$ cat src/rtl/shift_tx_if.sv
// Handshake and serial-output bundle for the parallel-to-serial transmitter.
// The word producer uses the master side and the transmitter uses the slave side.
interface shift_tx_if #(
    parameter int DATA_WIDTH = 16
);
    logic                  in_valid;
    logic [DATA_WIDTH-1:0] in;
    logic                  in_ready;
    logic                  sout;
    logic                  sstrobe;
    logic                  done;

    modport master (
        output in_valid,
        output in,
        input  in_ready,
        input  sout,
        input  sstrobe,
        input  done
    );

    modport slave (
        input  in_valid,
        input  in,
        output in_ready,
        output sout,
        output sstrobe,
        output done
    );
endinterface

$ cat src/rtl/shift_tx.sv
// Parallel-to-serial transmitter feeding the general-purpose register's serial load path.
// A word is taken over a valid/ready handshake and sent LSB first. Each bit is held for
// BIT_CYCLES clocks and strobed in the last of them. All outputs decode registered state only.
module shift_tx #(
    parameter int DATA_WIDTH = 16,
    parameter int HIGH       = DATA_WIDTH - 1,
    parameter int BIT_CYCLES = 1
) (
    input  logic        clk,
    input  logic        rst_n,
    input  logic        cl,
    shift_tx_if.slave   bus
);

    localparam int CNT_W = $clog2(DATA_WIDTH);
    localparam int DIV_W = (BIT_CYCLES > 1) ? $clog2(BIT_CYCLES) : 1;

    localparam logic [CNT_W-1:0] LAST_BIT = CNT_W'(DATA_WIDTH - 1);
    localparam logic [DIV_W-1:0] LAST_DIV = DIV_W'(BIT_CYCLES - 1);

    localparam logic [0:0] IDLE  = 1'b0;
    localparam logic [0:0] SHIFT = 1'b1;

    logic [0:0]       state;
    logic [HIGH:0]    shreg;
    logic [CNT_W-1:0] bitcnt;
    logic [DIV_W-1:0] divcnt;

    logic strobe;
    logic last;

    // The strobe marks the final cycle of a bit period; done is the strobe of the last bit.
    always_comb begin
        strobe = (state == SHIFT) && (divcnt == LAST_DIV);
        last   = strobe && (bitcnt == LAST_BIT);
    end

    assign bus.in_ready = (state == IDLE);
    assign bus.sout     = (state == SHIFT) & shreg[0];
    assign bus.sstrobe  = strobe;
    assign bus.done     = last;

    // Handshake capture, bit timing and shifting; an abort clears the counters but leaves shreg.
    always_ff @(posedge clk or negedge rst_n) begin
        if (!rst_n) begin
            state  <= IDLE;
            shreg  <= '0;
            bitcnt <= '0;
            divcnt <= '0;
        end else if (cl) begin
            state  <= IDLE;
            bitcnt <= '0;
            divcnt <= '0;
        end else begin
            case (state)
                IDLE: begin
                    if (bus.in_valid) begin
                        shreg  <= bus.in;
                        bitcnt <= '0;
                        divcnt <= '0;
                        state  <= SHIFT;
                    end
                end
                SHIFT: begin
                    if (strobe) begin
                        divcnt <= '0;
                        shreg  <= {1'b0, shreg[HIGH:1]};
                        if (last) begin
                            state <= IDLE;
                        end else begin
                            bitcnt <= bitcnt + CNT_W'(1);
                        end
                    end else begin
                        divcnt <= divcnt + DIV_W'(1);
                    end
                end
                default: state <= IDLE;
            endcase
        end
    end

endmodule

$ cat src/flat_wrapper.sv
// flat-port wrapper written by rule: the top's interface ports become plain ports
module shift_tx_flat 
#(
    parameter int DATA_WIDTH = 16,
    parameter int HIGH       = DATA_WIDTH - 1,
    parameter int BIT_CYCLES = 1
)
  (clk, rst_n, cl, bus_in_valid, bus_in, bus_in_ready, bus_sout, bus_sstrobe, bus_done);
  shift_tx_if #(.DATA_WIDTH(DATA_WIDTH)) bus_i ();
  input  logic clk;
  input  logic rst_n;
  input  logic cl;
  input wire logic [$bits(bus_i.in_valid)-1:0] bus_in_valid;
  input wire logic [$bits(bus_i.in)-1:0] bus_in;
  output wire logic [$bits(bus_i.in_ready)-1:0] bus_in_ready;
  output wire logic [$bits(bus_i.sout)-1:0] bus_sout;
  output wire logic [$bits(bus_i.sstrobe)-1:0] bus_sstrobe;
  output wire logic [$bits(bus_i.done)-1:0] bus_done;
  assign bus_i.in_valid = bus_in_valid;
  assign bus_i.in = bus_in;
  assign bus_in_ready = bus_i.in_ready;
  assign bus_sout = bus_i.sout;
  assign bus_sstrobe = bus_i.sstrobe;
  assign bus_done = bus_i.done;
  shift_tx #(.DATA_WIDTH(DATA_WIDTH), .HIGH(HIGH), .BIT_CYCLES(BIT_CYCLES)) u_core (.clk(clk), .rst_n(rst_n), .cl(cl), .bus(bus_i));
endmodule
$ cat config.mk
export PLATFORM = ihp-sg13g2
export DESIGN_NAME = shift_tx_flat
export DESIGN_NICKNAME = d
export VERILOG_FILES = /design/src/rtl/shift_tx_if.sv /design/src/rtl/shift_tx.sv /design/src/flat_wrapper.sv
export SDC_FILE = /design/constraint.sdc
export NUM_CORES = 1
export LEC_CHECK = 0
export BUFFER_PORTS_ARGS = -buffer_cell sg13g2_buf_4
export CAP_MARGIN = 20
export CORE_AREA = 35 35 98 101
export DETAILED_ROUTE_END_ITERATION = 10
export DIE_AREA = 0 0 133 136
export GPL_TIMING_DRIVEN = 0
export PLACE_DENSITY = 0.73
export SKIP_CTS_REPAIR_TIMING = 1
export SYNTH_ARGS = -nofsm -noshare
export SYNTH_HDL_FRONTEND = slang
export SYNTH_SLANG_ARGS = --single-unit
export TNS_END_PERCENT = 20
$ cat constraint.sdc
create_clock -name clk -period 1.4 [get_ports clk]
set_clock_uncertainty 0.15 [all_clocks]
set_input_delay 0.14 -clock clk [delete_from_list [all_inputs] [get_ports clk]]
set_output_delay 0.14 -clock clk [all_outputs]
set_load 0.1 [all_outputs]
; Word-level counts from Yosys, hierarchy flattened
; Index checks and enable logic that the tools add are counted.
[totals]
regBits = 22
input_bits = 20
out_inout_bits = 4
elab_cells = 37
[op_classes]
addsub = 2
n_eq_ne = 6
muxes = 17
bitwise = 4
reduce_logical = 4
[op_table]
columns = cell, n
row1 = 2-to-1 mux 16 bit, 2
row2 = one-hot mux 16 bit (2 select lines), 1
row3 = 2-to-1 mux 4 bit, 4
row4 = "inequality test 3 bit, second input constant", 3
row5 = one-hot mux 4 bit (2 select lines), 1
row6 = 2-to-1 mux 1 bit, 7
row7 = AND reduction 3 bit, 2
row8 = "adder 4 x 1 -> 4 bit, second input constant", 1
row9 = "== test 4 bit, second input constant", 1
row10 = "inequality test 2 bit, second input constant", 2
row11 = one-hot mux 1 bit (2 select lines), 2
row12 = NOT 1 bit, 3
row13 = logical AND 1 bit, 2
row14 = "adder 1 bit, second input constant", 1
row15 = bitwise AND 1 bit, 1

; Longest topological paths before layout
; Gate-level depths: netlist (run 1).
[logic_depth]
depth_word = 7
ltp_mapped = 4

; Worst setup path after synthesis (run 1)
; No wires, ideal clock.
[synth_timing]
path_kind = register to register
startpoint = reg u_core.state
endpoint = reg u_core.shreg[15]
t_arrival_ns = 0.870
slack_ns = 0.253
stages_incl_launch_ff = 5
path_buffers = 1
synth_period_minus_slack_ns = 1.147
cell_sequence = dfrbpq_1 > buf_2 > inv_1 > nand4_1 > o21ai_1
[synth_between]
elab_chain_cells = 3
elab_cells_between_ends = 6
cone_classes = eq/ne (2) / mux (1) / bitwise (1) / reduce/logical (2)
[synth_rtl]
columns = item, line_no
row1 = from (decl), shift_tx.sv:24  ; logic [0:0] state;
row2 = from (signal assigned), shift_tx.sv:46  ; state <= IDLE;
row3 = from (signal assigned), shift_tx.sv:51  ; state <= IDLE;
row4 = from (signal assigned), shift_tx.sv:61  ; state <= SHIFT;
row5 = NOT 1 bit (*), --
row6 = named net bus_in_ready, flat_wrapper.sv:15  ; output wire logic [$bits(bus_i.in_ready)-1:0] bus_in_ready;
row7 = inequality test 2 bit (no line), --
row8 = AND reduction 3 bit (no line), --
row9 = to (signal assigned), shift_tx.sv:58  ; shreg <= bus.in;
row10 = to (signal assigned), shift_tx.sv:67  ; shreg <= {1'b0, shreg[HIGH:1]};
row11 = to (decl), shift_tx.sv:25  ; logic [HIGH:0] shreg;
; The timed path passes the listed nets; every way through them passes the cells marked *.
; A chain may end at the register's enable or synchronous reset.

; Worst setup path in the final report (run 1)
[layout_timing]
startpoint = in bus_in_valid
endpoint = reg u_core.shreg[6]
[layout_between]
elab_chain_cells = 2
[layout_rtl]
columns = item, line_no
row1 = from (decl), flat_wrapper.sv:13  ; input wire logic [$bits(bus_i.in_valid)-1:0] bus_in_valid;
row2 = inequality test 2 bit (no line), --
row3 = AND reduction 3 bit (no line), --
; Every way passes these cells.

==> out/summary.txt, run 1 <==
outcome -> completed
max-fanout violation count -> 0
Worst-Margin Slew -> 0.2413 ns
CTS buffer count -> 5
crit path DAT -> 1.30 ns
routed vias -> 719
post-route cell area -> 2391 um2
DRC Markers -> 0
number of H-tree levels -> 2
commonest cells in the netlist -> 30 x mux2_1, 21 x dfrbpq_1, 4 x inv_1
Max Root-Sink Buffers -> 2
Max Fclk -> 0.7291 GHz
Crit-path slowest cell -> dlygate4sd3_1
Ports -> 24
Reg2Reg Setup Slack -> 0.19 ns
Crit path largest cell delay -> 0.36 ns
Initial Util -> 48.81%
clock sinks -> 21
Synth Instances -> 80
syn_nets -> 100
clk slew on worst S/H paths -> 0.06 ns
site row count -> 16
Synth Register Bits -> 21
cell taking the most area after synthesis -> dfrbpq_1
Mapped Area -> 1856 um2
diodes inserted -> 0
largest net degree at the start of global routing -> 9
WP buf/inv -> 4
top cells by area, synth -> dfrbpq_1 55%, mux2_1 29%, buf_8 1.3%, inv_1 1.2%, nor2_2 1.2%
peak supply drop -> 2.229 mV
I/O Buffers -> 23
TritonCTS clock tree -> built
Worst-Skew Late Latency -> 0.20 ns
worst min path class -> primary input to async pin
Root Buffer -> buf_2
Final Cycle Share -> 97.96%
Die Area -> 18090 um2
vias in the first global route -> 782
Setup crit end kind -> flop
setup ws final -> 0.02854 ns
pre-CTS setup slack -> 0.05711 ns
Global Route Usage Sum -> 2.745%
CP top delay family -> buffers and inverters
GPL Wtd Cong -> 0.4713
critical-path cell list -> dlygate4sd3_1, buf_4, nor2_2, nor2_2, buf_8, buf_1, mux2_1
first-pass GRT wire length -> 5.162 mm
post-layout min period -> 1.371 ns
Die Ht -> 136 um
Synthesis Warnings -> 1
most frequent cell after synthesis -> mux2_1
final setup violation count -> 0
RR Startpoint -> u_core.state
Worst slew margin -> 90.38%
grt ovf -> 0
routed wire length -> 3.489 mm
setup TNS -> 0 ns
Post-DP Area -> 2241 um2
max-slew violation count -> 0
fin nets -> 145
critical path fanouts, max -> 8
worst r2r path cells -> 5
Antenna Violating Nets Remaining -> 0
syn avg cell area -> 23.20 um2
die span in x -> 133 um
Iter 0 DRT Violations -> 24
area delta synth->final -> 28.84%
Unique masters post-synth -> 22
tap cells -> 0
share of the synthesized area in the top cell type -> 55.43%
PD cells -> 590.9 nW/um2
Initial DRT Pass Iterations -> 4
Leakage -> 105.7 nW
Final Hold Fails -> 0
main flop type after synthesis -> dfrbpq_1
CP startpoint kind -> primary input
WL/cell -> 27.69 um
sequential element share of the synthesized area -> 55.43%
Detailed Place HPWL -> 2.774 mm
most used cell, CP -> nor2_2
core area -> 3803 um2
Design Power -> 0.001413 W
initial antenna violation count -> 0
FF-to-FF End -> u_core.shreg[6]
CP Class -> primary input to flop
Worst Path Required -> 1.33 ns
proportion of layout cells with a drive suffix above 1 -> 28.57%
max cap viols -> 0
Via density -> 5.706
-- worst max-delay path by stage --
stage               slack, ns          from  depth (start not counted)               end
floorplan                0.25  u_core.state                          4  u_core.shreg[15]
global placement         0.31  u_core.state                          4  u_core.shreg[10]
detailed placement       0.06  u_core.state                          5   u_core.shreg[5]
CTS                      0.02  u_core.state                          5   u_core.shreg[6]
global route            -0.02  bus_in_valid                          7   u_core.shreg[6]
finish                   0.03  bus_in_valid                          7   u_core.shreg[6]
-- state kept, by name, summed over array words and instances (netlist names) --
name	cells
u_core.shreg	16
u_core.state	1
u_core.bitcnt	4
-- logic make-up (layout without fill, tap and decap cells) --
family          Yosys count  in the layout  synth area share (%)
mux                      30             30                 29.33
flops                    21             21                 55.43
simple gates             15             15                 8.114
buf+inv                   8             54                 3.812
compound gates            6              6                 3.322
-- worst reg2reg max path, stage delays in order, from the launching register on --
cell and delay (ns):
dfrbpq_2 0.23, nor2_2 0.05, nor2_2 0.13, buf_8 0.11, buf_1 0.20, mux2_1 0.22
-- per-layer routing --
metal,routed length (um),up-vias,track usage [%],part of all wire [%]
Metal1,-,393,-,-
Metal2,1963,316,6.744,56
Metal3,1499,10,4.495,43
Metal4,26,0,0,0.75
Metal5,0,-,0,0
-- layout make-up --
type	count	area (um2)
Timing Repair Buffer	38	471.7
Fill cell	189	1412
Clock buffer	5	45.36
Sequential cell	21	1031
Inverter	4	21.77
Clock inverter	3	16.33
Multi-Input combinational cell	51	756.6
Buffer	4	48.99
-- where the power goes --
group	total [W]	internal (W)	switching [W]
registers	0.000975	0.000938	0.0000367
logic	0.000231	0.000144	0.0000876
clock network	0.000207	0.0000778	0.000129
-- cells in the final DEF (no fill, tap or decap) --
| master | count |
|---|---|
| a22oi_1 | 1 |
| nand4_1 | 1 |
| nand2_1 | 1 |
| dfrbpq_2 | 1 |
| and3_2 | 1 |
| nor2b_1 | 1 |
| buf_4 | 23 |
| nand3b_1 | 1 |
| nor2_2 | 2 |
| mux2_1 | 30 |
| o21ai_1 | 2 |
| and4_1 | 1 |
| a221oi_1 | 1 |
| nand2b_1 | 2 |
| buf_1 | 12 |
| dlygate4sd3_1 | 3 |
| dfrbpq_1 | 20 |
| inv_1 | 7 |
| nor2_1 | 1 |
| nand3_1 | 1 |
| a21oi_1 | 2 |
| buf_2 | 8 |
| and2_1 | 2 |
| buf_8 | 1 |
| or2_1 | 1 |
-- through the flow --
stage | cells | utilization (%) | hold WS [ns]
finish | 126 | 62.88 | 0.07474
global route | 126 | 62.88 | 0.06346
CTS | 118 | 60.54 | -0.07537
detailed placement | 110 | 58.92 | 0.1428
global placement | 103 | 57.59 | 0.1406
floorplan | 80 | - | 0.04272
Note: power is estimated with default switching activity, not from simulation.
==> inputs of run 2 (changes only) <==
--- a/config.mk
+++ b/config.mk
@@ -5,13 +5,14 @@
 export SDC_FILE = /design/constraint.sdc
 export NUM_CORES = 1
 export LEC_CHECK = 0
+export ABC_AREA = 1
 export BUFFER_PORTS_ARGS = -buffer_cell sg13g2_buf_4
 export CAP_MARGIN = 20
 export CORE_AREA = 35 35 98 101
 export DETAILED_ROUTE_END_ITERATION = 10
 export DIE_AREA = 0 0 133 136
 export GPL_TIMING_DRIVEN = 0
-export PLACE_DENSITY = 0.73
+export PLACE_DENSITY = 0.77
 export SKIP_CTS_REPAIR_TIMING = 1
 export SYNTH_ARGS = -nofsm -noshare
 export SYNTH_HDL_FRONTEND = slang
==> run 2 against run 1 <==
Effect of this change: via count up 20%; clock power about the same; non-clock buffer count down 1; critical endpoint is now bus_in_ready; flip-flop and latch count unchanged.
==> out/summary.txt, run 2 <==
RR Startpoint -> u_core.state
Synth Register Bits -> 21
WL/cell -> 23.92 um
Detailed Place HPWL -> 3.242 mm
Top Registers -> u_core.shreg x16, u_core.bitcnt x4, u_core.state x1
grt ovf -> 0
Worst-Margin Slew -> 0.2709 ns
Via density -> 5.307
Die Ht -> 136 um
initial antenna violation count -> 0
share of the synthesized area in the top cell type -> 51.41%
CP top delay family -> buffers and inverters
Iter 0 DRT Violations -> 29
die span in x -> 133 um
area delta synth->final -> 24.84%
final setup violation count -> 0
CTS buffer count -> 5
peak supply drop -> 4.637 mV
Worst Path Required -> 1.11 ns
Hold Path Stages -> 3
largest net degree at the start of global routing -> 9
critical path fanouts, max -> 8
PD cells -> 529.3 nW/um2
post-layout min period -> 1.291 ns
number of flip-flops in the largest register -> 16
main flop type after synthesis -> dfrbpq_1
TritonCTS clock tree -> built
clk slew on worst S/H paths -> 0.07 ns
diodes inserted -> 0
max-slew violation count -> 0
routed vias -> 865
Most Crowded Layer GR -> Metal2
Leakage -> 96.84 nW
most frequent cell after synthesis -> dfrbpq_1
Metal3 Usage GRT -> 5.413%
CP startpoint kind -> flop
Worst-Skew Late Latency -> 0.20 ns
Unique masters post-synth -> 18
top cells by area, synth -> dfrbpq_1 51%, a21oi_2 10%, nand2b_1 7.3%, o21ai_1 7.3%, nor2_1 5.4%
Final Cycle Share -> 92.21%
core area -> 3803 um2
commonest cells in the netlist -> 21 x dfrbpq_1, 16 x nand2b_1, 16 x o21ai_1
first-pass GRT wire length -> 6.055 mm
I/O Buffers -> 23
most used cell, CP -> buf_1
max cap viols -> 0
proportion of layout cells with a drive suffix above 1 -> 33.13%
Register Area -> 1031 um2
Antenna Violating Nets Remaining -> 0
number of H-tree levels -> 2
Crit-path slowest cell -> dfrbpq_2
CP Class -> flop to primary output
Initial Util -> 52.62%
fin cells -> 163
vias in the first global route -> 956
clock sinks -> 21
main combinational cell family by area after synthesis -> simple AND/OR/NAND/NOR gates
max-fanout violation count -> 0
Final Hold Slack -> 0.04097 ns
RSZ-0062 raised after global routing -> false
Global Route Usage Sum -> 3.077%
worst min path class -> primary input to flop
Max Fclk -> 0.7746 GHz
fraction of the mapped netlist area in simple logic gates -> 22.12%
Setup crit end kind -> primary output
Max Root-Sink Buffers -> 2
Reg2Reg Setup Slack -> 0.19 ns
mux cell area share after synthesis -> 0%
Placed Cells -> 154
cell taking the most area after synthesis -> dfrbpq_1
DRC Markers -> 0
critical-path cell list -> inv_4, buf_1, buf_1, buf_4
syn_nets -> 141
site row count -> 16
Metal2 Use GR -> 7.074%
area of the multi-input gates -> 820.1 um2
fin nets -> 182
GPL Wtd Cong -> 0.4924
worst r2r path cells -> 5
sequential element share of the synthesized area -> 51.41%
Worst slew margin -> 89.19%
crit path DAT -> 1.00 ns
# fillers -> 210
Initial DRT Pass Iterations -> 4
Synth Instances -> 121
most frequent cells in the layout -> 22 x buf_4, 20 x dfrbpq_1, 16 x nand2b_1, 16 x o21ai_1, 15 x nor2_1
xor/xnor cell area share of the yosys netlist -> 0%
Synthesis Warnings -> 1
Die Area -> 18090 um2
commonest non-fill, non-tap cell in the layout -> buf_4
Crit path largest cell delay -> 0.23 ns
final core utilization -> 65.70%
syn avg cell area -> 16.54 um2
pre-CTS setup slack -> 0.1514 ns
Root Buffer -> buf_2
tap cells -> 0
Hold EP -> u_core.shreg[14]
routed wire length -> 3.899 mm
Biggest register -> u_core.shreg
Ports -> 24
FF-to-FF End -> u_core.shreg[3]
Metal4 Use GR -> 0%
Mapped Area -> 2001 um2
Final Hold Fails -> 0
outcome -> completed
WP buf/inv -> 4
min-delay src -> bus_in[14]
post-synthesis compound-gate area fraction -> 18.86%
setup ws final -> 0.1091 ns
-- run 2: changes by cell type in the layout (fill, tap and decap cells not counted), sizes merged, moves of 2 or more --
cell / delta
o21ai: +14
inv: +4
and2: -2
nand2: +11
a21oi: +14
dlygate4sd3: -2
nand2b: +14
nand3: +3
mux2: -30
nor2: +13
-- run 2: worst max-delay path by stage --
stage / start / to / slack, ns / cells past startpoint
2_1_floorplan: u_core.state / u_core.state / 0.1 / 4
3_3_place_gp: u_core.state / bus_done / 0.32 / 4
3_5_place_dp: u_core.state / u_core.shreg[5] / 0.15 / 5
4_1_cts: u_core.state / bus_done / -0.05 / 5
5_1_grt: u_core.state / bus_in_ready / 0.01 / 4
6_report: u_core.state / bus_in_ready / 0.11 / 4
-- run 2: logic make-up after synthesis --
logic type / after synthesis
and+or+nand+nor: 52
AOI/OAI and AO/OA: 33
DFF: 21
buffers and inverters: 15
-- run 2: per-layer routing --
metal,vias to the layer above,wire length [um]
Metal1,495,-
Metal2,366,2048
Metal3,4,1830
Metal4,0,21
Metal5,-,0
-- run 2: power breakdown --
part	switching [W]	internal, W
combinational	0.000111	0.0000954
sequential	0.0000270	0.000880
clock	0.000131	0.0000779
total	0.000269	0.00105
-- run 2: stage by stage --
| step | total power [W] | TNS [ns] | cell area, um2 |
|---|---|---|---|
| 4_1_cts | 0.001328 | -0.05233 | 2469 |
| 3_3_place_gp | 0.001111 | 0 | 2335 |
| 3_5_place_dp | 0.001127 | 0 | 2408 |
| 6_report | 0.001322 | 0 | 2498 |
| 2_1_floorplan | 0.001046 | 0 | 2001 |
| 5_1_grt | 0.001373 | 0 | 2498 |
-- run 2: worst reg2reg max path: stages (launching register included) --
cell and delay, ns:
dfrbpq_2 0.24, inv_4 0.05, a21oi_2 0.17, buf_8 0.13, buf_1 0.24, a21oi_2 0.11
-- run 2: cell type report --
| class | instances | share of cell area, % |
|---|---|---|
| Inverter | 8 | 1.961 |
| Sequential cell | 21 | 41.25 |
| Multi-Input combinational cell | 85 | 32.82 |
| Clock inverter | 3 | 0.6536 |
| Clock buffer | 5 | 1.816 |
| Buffer | 7 | 4.139 |
| Timing Repair Buffer | 34 | 17.36 |
==> inputs of run 3 (changes only) <==
==> constraint.sdc (replaced) <==
create_clock -name clk -period 1.3 [get_ports clk]
set_clock_uncertainty 0.15 [all_clocks]
set_input_delay 0.13 -clock clk [delete_from_list [all_inputs] [get_ports clk]]
set_output_delay 0.13 -clock clk [all_outputs]
set_load 0.1 [all_outputs]
==> run 3 against run 2 <==
Effect of this change: worst hold slack got worse by 0.024 ns; via count rose by 7.4%; flip-flop and latch count did not move; design area fell by 0.22%; die area did not move; setup slack got worse by 0.034 ns.
==> out/summary.txt, run 3 (same netlist as run 2, synthesis figures left out) <==
routed wire length -> 4.114 mm
die span in x -> 133 um
Switching Power -> 0.0003002 W
diodes inserted -> 0
Int Pwr -> 0.001133 W
Worst-Margin Slew -> 0.2377 ns
max-slew violation count -> 0
clock power share -> 16.1%
final setup violation count -> 0
Global Route Usage Sum -> 3.277%
max-fanout violation count -> 0
Detailed Place HPWL -> 3.325 mm
Root Buffer -> buf_2
Crit-path slowest cell -> dfrbpq_1
Ports -> 24
CP Class -> flop to flop
Iter 0 DRT Violations -> 44
PD cells -> 574.9 nW/um2
largest net degree at the start of global routing -> 9
Die Ht -> 136 um
critical path fanouts, max -> 8
critical-path cell list -> inv_4, a21oi_2, buf_8, buf_1, nor2b_2
post-layout min period -> 1.225 ns
fin nets -> 181
combinational power share -> 15.7%
Max Root-Sink Buffers -> 2
RSZ-0062 raised after global routing -> false
min-delay src -> bus_in[14]
clock sinks -> 21
vias in the first global route -> 951
I/O Buffers -> 23
outcome -> completed
Worst Path Required -> 1.24 ns
Crit path largest cell delay -> 0.26 ns
WP buf/inv -> 3
DRC Markers -> 0
Placed Cells -> 153
Biggest register -> u_core.shreg
Setup crit end kind -> flop
WL/cell -> 25.40 um
TritonCTS clock tree -> built
max cap viols -> 0
number of flip-flops in the largest register -> 16
tap cells -> 0
Via density -> 5.735
GPL Wtd Cong -> 0.4763
Top Registers -> u_core.shreg x16, u_core.bitcnt x4, u_core.state x1
Worst slew margin -> 90.52%
CTS buffer count -> 5
most frequent cells in the layout -> 22 x buf_4, 21 x dfrbpq_1, 16 x nand2b_1, 16 x o21ai_1, 15 x nor2_1
first-pass GRT wire length -> 6.328 mm
crit path DAT -> 1.16 ns
Initial Util -> 52.62%
fin cells -> 162
site row count -> 16
number of H-tree levels -> 2
CP startpoint kind -> flop
final core utilization -> 65.55%
Initial DRT Pass Iterations -> 4
Worst-Skew Late Latency -> 0.21 ns
worst min path class -> primary input to flop
CP top delay family -> buffers and inverters
peak supply drop -> 2.983 mV
routed vias -> 929
core area -> 3803 um2
Antenna Violating Nets Remaining -> 0
Max Fclk -> 0.8161 GHz
area delta synth->final -> 24.57%
setup TNS -> 0 ns
Final Cycle Share -> 94.25%
Final Hold Slack -> 0.01661 ns
Leakage -> 98.31 nW
Die Area -> 18090 um2
RR Startpoint -> u_core.state
commonest non-fill, non-tap cell in the layout -> buf_4
sequential share of power -> 68.2%
grt ovf -> 0
initial antenna violation count -> 0
Final Hold Fails -> 0
proportion of layout cells with a drive suffix above 1 -> 33.33%
Sw Share -> 20.95%
clk slew on worst S/H paths -> 0.06 ns
start point of the critical path -> u_core.state
run 3: stage by stage:
step                      setup WS, ns  total power, W  instance area, um2
after floorplan                0.01591        0.001126                2005
after global placement          0.2472        0.001197                2339
after detailed placement       0.03266        0.001215                2404
after CTS                      0.01646        0.001438                2466
after global routing          0.001021        0.001484                2493
final                          0.07470        0.001433                2493
run 3: final timing paths:
kind | end | slack [ns] | cells past startpoint
hold / removal | u_core.shreg[14] | 0.02 | 3
hold reg to reg | u_core.shreg[15] | 0.16 | 2
min in group asynchronous | u_core.shreg[12] | 0.15 | 2
max in group asynchronous | u_core.shreg[2] | 0.54 | 3
setup / recovery | u_core.state | 0.07 | 5
setup reg to reg | u_core.state | 0.07 | 5
run 3: routing by layer:
layer | vias up | routed length, um | global-route usage (%)
Metal5 | - | 0 | 0
Metal1 | 490 | - | -
Metal4 | 0 | 79 | 0
Metal3 | 20 | 1800 | 5.374
Metal2 | 419 | 2234 | 8.038
run 3: power by group through the flow:
stage | logic [W] | clock network, W | registers (W)
2_1_floorplan | 0.000144 | 0 | 0.000982
3_3_place_gp | 0.000209 | 0 | 0.000988
3_5_place_dp | 0.000223 | 0 | 0.000992
4_1_cts | 0.000224 | 0.000237 | 0.000977
5_1_grt | 0.000244 | 0.000259 | 0.000981
6_report | 0.000225 | 0.000231 | 0.000978
run 3: area by class of cell:
class                           instances  area [um2]
Timing Repair Buffer                   33       426.4
Clock inverter                          3       16.33
Fill cell                             204        1310
Inverter                                8       48.99
Multi-Input combinational cell         85       823.7
Buffer                                  7       103.4
Sequential cell                        21        1029
Clock buffer                            5       45.36
run 3: worst register-to-register path, stage by stage (launching register included):
cell,delay (ns)
dfrbpq_1,0.26
inv_4,0.07
a21oi_2,0.18
buf_8,0.13
buf_1,0.17
nor2b_2,0.15
